<file path="config.mk">
export PLATFORM = ihp-sg13g2
export DESIGN_NAME = rom_arbiter
export DESIGN_NICKNAME = d
export VERILOG_FILES = /design/src/rtl/rom_arb_pkg.sv /design/src/rtl/rom_arb_picker.sv /design/src/rtl/rom_arbiter.sv
export SDC_FILE = /design/constraint.sdc
export NUM_CORES = 1
export LEC_CHECK = 0
export ABC_AREA = 1
export CAP_MARGIN = 0
export CELL_PAD_IN_SITES_DETAIL_PLACEMENT = 0
export CELL_PAD_IN_SITES_GLOBAL_PLACEMENT = 1
export CORE_AREA = 18 18 81 84
export DETAILED_ROUTE_END_ITERATION = 7
export DIE_AREA = 0 0 99 102
export DONT_BUFFER_PORTS = 1
export PLACE_DENSITY_LB_ADDON = 0.1
export SETUP_SLACK_MARGIN = 0.4
export SYNTH_ARGS = -nofsm -noshare
export SYNTH_HDL_FRONTEND = slang
export SYNTH_SLANG_ARGS = --single-unit
</file>
<file path="constraint.sdc">
create_clock -name clk -period 0.8 [get_ports clk]
set_input_delay 0 -clock clk [delete_from_list [all_inputs] [get_ports clk]]
set_output_delay 0 -clock clk [all_outputs]
set_load 0.02 [all_outputs]
</file>
<file path="src/rtl/rom_arb_pkg.sv">
// Shared types for the two-port ROM arbiter: port indices, port count,
// and the registered response tag.
package rom_arb_pkg;

   localparam int NUM_PORTS = 2;

   typedef enum logic {
      PORT_INSTR = 1'b0,
      PORT_DATA  = 1'b1
   } port_e;

   // Owner of the read whose data arrives next cycle
   typedef struct packed {
      logic  vld;
      port_e owner;
   } rsp_t;

   function automatic logic [NUM_PORTS-1:0] port_onehot(input port_e p);
      return NUM_PORTS'(1) << p;
   endfunction

endpackage

</file>
<file path="src/rtl/rom_arb_picker.sv">
// Tie-break for the ROM arbiter: one-hot grant from the request vector.
// ROM_ARB_RR_EN selects round-robin (with a last_winner register);
// without it port 1 (data) always wins a tie.
module rom_arb_picker
   import rom_arb_pkg::*;
(
   input  logic                 clk,
   input  logic                 rst,
   input  logic [NUM_PORTS-1:0] req,
   output logic [NUM_PORTS-1:0] gnt
);

   port_e win;

`ifdef ROM_ARB_RR_EN
   port_e last_winner;

   // Lone request wins outright; a tie goes to the port that did not win last
   always_comb begin
      win = PORT_INSTR;
      if (req[PORT_DATA] && !req[PORT_INSTR])
         win = PORT_DATA;
      else if (req[PORT_DATA] && req[PORT_INSTR])
         win = (last_winner == PORT_INSTR) ? PORT_DATA : PORT_INSTR;
   end

   // Track the winner of every grant; reset value makes the first tie go to port 0
   always_ff @(posedge clk or posedge rst) begin
      if (rst)
         last_winner <= PORT_DATA;
      else if (|req)
         last_winner <= win;
   end
`else
   logic unused_clk;
   assign unused_clk = clk;

   // Fixed priority: data port wins whenever it asks
   always_comb begin
      win = PORT_INSTR;
      if (req[PORT_DATA])
         win = PORT_DATA;
   end
`endif

   // No grant while in reset or with nothing requested
   always_comb begin
      gnt = '0;
      if (!rst && |req)
         gnt = port_onehot(win);
   end

endmodule

</file>
<file path="src/rtl/rom_arbiter.sv">
// Two-port arbiter in front of a single-port ROM with 1-cycle read latency.
// Port 0 = instruction fetch, port 1 = data load. Grants are combinational,
// responses come back exactly one cycle later on the granted port.
// Optional macro: ROM_ARB_RR_EN (round-robin tie-break instead of fixed priority).
module rom_arbiter
   import rom_arb_pkg::*;
#(
   parameter int ADDR_WIDTH = 8,
   parameter int DATA_WIDTH = 32
) (
   input  logic                  clk,
   input  logic                  rst,
   input  logic                  req0,
   input  logic [ADDR_WIDTH-1:0] addr0,
   output logic                  gnt0,
   output logic                  rvalid0,
   output logic [DATA_WIDTH-1:0] rdata0,
   input  logic                  req1,
   input  logic [ADDR_WIDTH-1:0] addr1,
   output logic                  gnt1,
   output logic                  rvalid1,
   output logic [DATA_WIDTH-1:0] rdata1,
   output logic [ADDR_WIDTH-1:0] ram_addr,
   input  logic [DATA_WIDTH-1:0] ram_rdata
);

   logic [NUM_PORTS-1:0]                 req;
   logic [NUM_PORTS-1:0]                 gnt;
   logic [NUM_PORTS-1:0][ADDR_WIDTH-1:0] addr;
   rsp_t                                 rsp;

   assign req  = {req1, req0};
   assign addr = {addr1, addr0};

   rom_arb_picker u_picker (
      .clk (clk),
      .rst (rst),
      .req (req),
      .gnt (gnt)
   );

   assign gnt0 = gnt[PORT_INSTR];
   assign gnt1 = gnt[PORT_DATA];

   // Winner's address goes to the ROM; idle cycles park the address at 0
   always_comb begin
      ram_addr = '0;
      for (int p = 0; p < NUM_PORTS; p++)
         if (gnt[p])
            ram_addr = addr[p];
   end

   // Tag the read in flight so its data returns on the right port next cycle
   always_ff @(posedge clk or posedge rst) begin
      if (rst) begin
         rsp.vld   <= 1'b0;
         rsp.owner <= PORT_INSTR;
      end else begin
         rsp.vld   <= |gnt;
         rsp.owner <= gnt[PORT_DATA] ? PORT_DATA : PORT_INSTR;
      end
   end

   assign rvalid0 = rsp.vld && (rsp.owner == PORT_INSTR);
   assign rvalid1 = rsp.vld && (rsp.owner == PORT_DATA);

   // ROM data is broadcast; rvalid alone says whose it is
   assign rdata0 = ram_rdata;
   assign rdata1 = ram_rdata;

endmodule

</file>
==> results of run 1 <==
metal layers:
| metal | GRT usage, % | up-vias | wire length (microns) |
|---|---|---|---|
| Metal3 | 4.68 | 5 | 1030 |
| Metal4 | 0.329 | 0 | 10 |
| Metal5 | 0 | - | 0 |
| Metal2 | 5.92 | 125 | 923 |
| Metal1 | - | 132 | - |
placed cells by master (no fill, tap or decap):
master	instances
nand2_1	9
nand3_1	8
nand2_2	8
buf_2	3
buf_1	3
inv_8	2
nor2_2	2
a21oi_1	1
nor3_1	1
nor2b_2	1
inv_2	1
inv_1	1
buf_4	1
buf_8	1
dfrbpq_2	1
dfrbpq_1	1
where the power goes:
part / total, uW / internal [uW] / switching, uW
logic: 77.6 / 26.2 / 51.3
registers: 143 / 141 / 1.62
clock network: 110 / 72.7 / 37.4
total: 331 / 240 / 90.4
metrics by stage:
stage	setup slack, ns	utilization, %	std cells
floorplan	0.437	-	100
global placement	0.366	10.0	39
detailed placement	0.361	10.0	39
CTS	0.335	12.0	43
global route	0.317	12.8	44
finish	0.339	12.8	44
cell families (layout without fill, tap and decap cells):
group | Yosys count | count (layout)
DFF | 2 | 2
AOI/OAI and AO/OA | 1 | 1
buffers and inverters | 68 | 12
and+or+nand+nor | 29 | 29
how the worst min path moves through the flow:
stage	to	slack, ns
floorplan	rsp[1]	0.05
global placement	rdata0[14]	0.0001
detailed placement	rdata0[14]	0.0001
CTS	rsp[1]	-0.08
global route	rsp[1]	-0.09
finish	rsp[1]	-0.08
cell usage after synthesis:
cell      instances
inv_8             1
inv_2             1
dfrbpq_1          2
nor2b_1           1
a21oi_1           1
nand3_1           8
nand2_1          17
nor3_1            1
buf_1            64
inv_1             2
nor2_2            2
final cells by class:
| class | count | area (sq um) |
|---|---|---|
| sequential | 2 | 99.8 |
| inverter | 4 | 49.0 |
| multi-input combinational | 30 | 278 |
| fill | 318 | 3500 |
| timing repair buffer | 5 | 59.9 |
| clock buffer | 3 | 27.2 |
timing repair:
action	in CTS	in global routing
pin swaps	2	1
resized for setup	12	2
hold endpoints to repair	1	1
setup endpoints to repair	10	10
setup buffers	1	1
==> results by group, run 1 <==
Floorplan
  • Rows: 17
  • Die Wd: slightly below 100 microns
  • Tap cells: 0
  • Core area: ~4000 sq um
  • Initial cell density of the core: 21.0%
  • Die area: ~10000 sq um
  • Io pins: about 130
  • Overall die height: a little over 100 microns

Critical path
  • CP Data Arrival Time: ~0.46 ns
  • CP cell instances: nor2b_2
  • CP endpoint: rvalid0
  • Crit path from: rsp[1]
  • Buf+Inv Stages, Crit Path: 0
  • Worst setup SP type: flip-flop
  • Critical path class: flip-flop to output pin
  • CP Capture Type: output pin
  • Max FO, Critical Path: 2
  • Critical path's largest stage delay: between 0.15 and 0.2 ns
  • Delay-heaviest family, CP: flip-flops
  • CP max-delay cell: dfrbpq_1
  • WP data required: roughly 0.8 ns
  • Critical path depth in cells: 1

Yosys
  • Post-synthesis simple-gate area fraction: 28.0%
  • Average cell area after synthesis: roughly 8.4 sq um
  • Flops & latches, synth: 2
  • Post-synth net total: between 150 and 200
  • Gate Count Post-Synth: 100
  • Synth cell types: 11
  • Compound-cell area share of the yosys netlist: under 10%
  • Post-synthesis sequential area ratio: approximately 12%
  • Leading area contributor after synthesis: buf_1
  • Syn. warnings: 1
  • Area share of the largest cell type after synthesis: between 50 and 60%
  • Post-Syn Area: between 800 and 900 sq um
  • Largest family of logic cells by synthesized area: buffers and inverters
  • Mux cell area share after synthesis: 0%
  • XOR/XNOR Fraction of Synth Area: 0%
  • Top cells by area, synth: buf_1 (55%), nand2_1 (15%), dfrbpq_1 (12%)

Worst hold path
  • Tightest Hold Check Type: primary input to flip-flop
  • WHS Path Cells: 1
  • Min-delay src: rst

Outcome
  • Status: finished with violations
  • Failing checks: hold timing

Run
  • Max Cap Violations: 0

Timing
  • Fin Setup TNS: 0 ns
  • Slew of the pin with the lowest slew margin: around 0.34 ns
  • RSZ-0062 raised after global routing: yes
  • Max-fanout violation count: 0
  • Crit share post-route: a little under three fifths
  • Fmax: 2.17 GHz
  • Fin. Hold Viols: 1
  • Slew Limit Fails: 0
  • Minimum clock period: approximately 0.46 ns
  • Final setup viols: 0
  • Relative slew slack: between 80 and 90%
  • Worst Hold Slack: -0.0799 ns

Clock network
  • H-tree Lvls: 1
  • CTS tree: built
  • Clock buffer count from CTS: 3
  • CTS sink count: 2
  • Max Root-Sink Buffers: 2
  • Root Buffer: buf_2
  • Clk pin slew, worst setup/hold paths: about 0.02 ns

Placement
  • Port Buf Inserts: 0
  • Gpl congestion: 0.580
  • Area after DPL: a little over 400 sq um
  • Placed wire-length estimate: around 1.7 mm

Power
  • Power Density: 645 nW/um^2
  • Worst vdd ir: around 0.40 mV
  • Power Total: roughly 330 uW
  • Static Leakage: 0.218 uW

Final layout
  • Fraction of layout cells with a size suffix above 1: about 45%
  • Biggest regs: rsp: 2 flops
  • Ant diodes: 0
  • Area delta synth->final: -39.1%
  • Biggest register: rsp
  • Max reg flops: 2
  • Final net count: about 100
  • Cell area after layout: just over 500 sq um

Routing
  • Via count: 262
  • First-iteration detailed-routing DRC count: 15
  • Via-to-Cell Ratio: between 5 and 6
  • Drt drc: 0
  • Antenna-violating nets left: 0
  • Pre-Repair DR Iteration Count: 3
  • WL final: between 1.5 and 2 mm
  • Drt wl/cell: 44.7 microns

GRT
  • First-pass GRT wire length: approximately 2.7 mm
  • Largest net degree at the start of global routing: 9
  • Antenna violations before repair: 0
  • Vias in the first global route: 323
  • Total gr overflow: 0
  • Gr usage total: about 2.7%
No activity file was read; power rests on OpenSTA's default activity.
==> run 2: changes to the inputs <==
--- a/config.mk
+++ b/config.mk
@@ -5,7 +5,7 @@
 export SDC_FILE = /design/constraint.sdc
 export NUM_CORES = 1
 export LEC_CHECK = 0
-export ABC_AREA = 1
+export ABC_AREA = 0
 export CAP_MARGIN = 0
 export CELL_PAD_IN_SITES_DETAIL_PLACEMENT = 0
 export CELL_PAD_IN_SITES_GLOBAL_PLACEMENT = 1
==> results by group, run 2 <==
Outcome
  • Status: finished with violations
  • Failing checks: hold timing

GRT
  • Busiest metal layer after global routing: Metal2
  • Total gr overflow: 0 (unchanged)
  • Metal4 usage: 0.235% (-0.094 points)
  • Antenna violations before repair: 0 (unchanged)
  • Grt Metal2 use: 6.02% (+0.094 points)
  • First-pass GRT wire length: 2.74 mm (+2.7%)
  • Vias in the first global route: 325 (+0.62%)
  • Gr usage total: 2.63% (-0.073 points)
  • Grt Metal3 use: 4.42% (-0.26 points)
  • Largest net degree at the start of global routing: 19 (+10)

Final layout
  • Biggest regs: rsp: 2 flops
  • Ant diodes: 0 (unchanged)
  • Final net count: 91 (-7.1%)
  • Most frequent cells in the layout: a21oi_1 (9), nand2_1 (8), nand3b_1 (8)
  • Fraction of layout cells with a size suffix above 1: 16.2% (-29 points)
  • Area delta synth->final: -53.2%
  • Fillers: 317 (-0.31%)
  • Commonest non-fill, non-tap cell in the layout: a21oi_1
  • Biggest register: rsp
  • Max reg flops: 2 (unchanged)

Timing
  • Slew Limit Fails: 0 (unchanged)
  • Max-fanout violation count: 0 (unchanged)
  • Crit share post-route: 57.3% (-0.32 points)
  • Setup ws final: 0.342 ns (+0.00257 ns)
  • Worst Hold Slack: -0.0731 ns (+0.00680 ns)
  • Fmax: 2.18 GHz (+0.56%)
  • Slew of the pin with the lowest slew margin: 0.325 ns (-0.0132 ns)
  • Fin. Hold Viols: 2 (+1)
  • Relative slew slack: 87.0% (+0.52 points)
  • Final setup viols: 0 (unchanged)
  • Minimum clock period: 0.458 ns (-0.00257 ns)
  • Fin Setup TNS: 0 ns (unchanged)
  • RSZ-0062 raised after global routing: yes

Critical path
  • CP cell instances: nor2b_2
  • Critical path's largest stage delay: 0.17 ns (about the same)
  • Max FO, Critical Path: 2 (unchanged)
  • CP max-delay cell: dfrbpq_1
  • CP Capture Type: output pin
  • Critical path depth in cells: 1 (unchanged)
  • Delay-heaviest family, CP: flip-flops
  • Crit path from: rsp[1]
  • CP Data Arrival Time: 0.46 ns (about the same)
  • CP endpoint: rvalid0
  • WP data required: 0.80 ns (about the same)
  • Buf+Inv Stages, Crit Path: 0 (unchanged)
  • Critical path class: flip-flop to output pin
  • Worst setup SP type: flip-flop

Power
  • Worst vdd ir: 0.982 mV (+150%)
  • Power Total: 305 uW (-7.9%)
  • Static Leakage: 0.222 uW (+1.9%)
  • Power Density: 715 nW/um^2 (+11%)

Worst hold path
  • Tightest Hold Check Type: primary input to flip-flop

Routing
  • Metal3 WL: 876 microns (-15%)
  • Antenna-violating nets left: 0 (unchanged)
  • Metal4 Routed Length: 5 microns (-50%)
  • First-iteration detailed-routing DRC count: 12 (-3)
  • WL final: 1.86 mm (-5.3%)
  • Via-to-Cell Ratio: 7.65 (+28%)
  • Via count: 283 (+8.0%)
  • Drt drc: 0 (unchanged)
  • DRT Metal2 WL: 980 microns (+6.2%)
  • Drt wl/cell: 50.3 microns (+13%)
  • Pre-Repair DR Iteration Count: 2 (-1)

Yosys
  • Post-Syn Area: 911 sq um (+8.0%)
  • Primary FF master, synth: dfrbpq_1
  • Average cell area after synthesis: 9.02 sq um (+6.9%)
  • Post-synth net total: 153 (+0.66%)
  • Top-count cell post-synth: buf_1
  • Syn. warnings: 1 (unchanged)
  • Synth cell count leaders: buf_1 (64), a21oi_1 (9), nand2_1 (8), nand3b_1 (8), inv_1 (3)
  • Gate Count Post-Synth: 101 (+1.0%)
  • Area share of the largest cell type after synthesis: 51.0% (-4.1 points)
  • Top cells by area, synth: buf_1 (51%), nand3b_1 (11%), dfrbpq_1 (11%)
  • Synth cell types: 12 (+1)
  • Post-synthesis sequential area ratio: 10.8% (-0.86 points)
  • Leading area contributor after synthesis: buf_1
  • Flops & latches, synth: 2 (unchanged)

Floorplan
  • Io pins: 128 (unchanged)
  • Tap cells: 0 (unchanged)
  • Core area: 4010 sq um (unchanged)
  • Rows: 17 (unchanged)
  • Overall die height: 102 microns (unchanged)
  • Initial cell density of the core: 22.7% (+1.7 points)
  • Die Wd: 99 microns (unchanged)
  • Die area: 10100 sq um (unchanged)

Clock network
  • Clk pin slew, worst setup/hold paths: 0.02 ns (about the same)
  • Clock buffer count from CTS: 3 (unchanged)
  • Root Buffer: buf_2
  • Postcts setup bufs: 0 (-1)
  • Max Root-Sink Buffers: 2 (unchanged)
  • CTS tree: built
  • CTS sink count: 2 (unchanged)
  • H-tree Lvls: 1 (unchanged)

Placement
  • Port Buf Inserts: 0 (unchanged)
  • Gpl congestion: 0.495 (-15%)
  • Post-Place Setup Slack: 0.420 ns (+0.0585 ns)
  • Placed wire-length estimate: 1.52 mm (-13%)

Run
  • Max Cap Violations: 0 (unchanged)
## run 2: cell count changes in the layout (fill, tap and decap cells not counted), sizes merged
cell / change
nor2: -1
buf: -5
and2: +1
nand3b: +8
nand2: -9
inv: -1
a21oi: +8
nand3: -8
## run 2: where the power goes
group | switching (uW) | internal [uW] | total [uW]
clock network | 35.4 | 72.6 | 108
logic | 34.6 | 20.1 | 54.7
registers | 1.58 | 140 | 142
## run 2: worst min path at each step
stage,to,slack (ns),depth (start not counted),start
2_1_floorplan,ram_addr[7],0.06,1,rst
3_3_place_gp,rdata0[9],0.0001,0,ram_rdata[9]
3_5_place_dp,rdata0[9],0.0001,0,ram_rdata[9]
4_1_cts,rsp[1],-0.07,1,rst
5_1_grt,rsp[1],-0.08,1,rst
6_report,rsp[1],-0.07,1,rst
## run 2: logic make-up after synthesis
group | synth area share [%]
AO/OA/AOI/OAI | 8.96
buffers and inverters | 59.0
flip-flops | 10.8
AND/OR/NAND/NOR | 21.3
## run 2: area by class of cell
class                      instances  area, sq um  area share [%]
clock buffer                       3         27.2            6.38
inverter                           3         16.3            3.83
multi-input combinational         29          285            66.8
sequential                         2         98.0            23.0
## run 2: per-stage QoR
stage / std cells / instance area [sq um] / util (%)
2_1_floorplan: 101 / 914 / -
3_3_place_gp: 34 / 394 / 9.82
3_5_place_dp: 34 / 394 / 9.82
4_1_cts: 37 / 426 / 10.6
5_1_grt: 37 / 426 / 10.6
6_report: 37 / 426 / 10.6
## run 2: layer usage
metal	vias up	part of all wire, %
Metal5	-	0
Metal2	154	53
Metal1	125	-
Metal4	0	0.27
Metal3	4	47
## run 2: timing repair
action	4_1_cts	5_1_grt
endpoints found under the hold margin	2	2
setup endpoints to repair	2	2
gates resized for setup	2	0
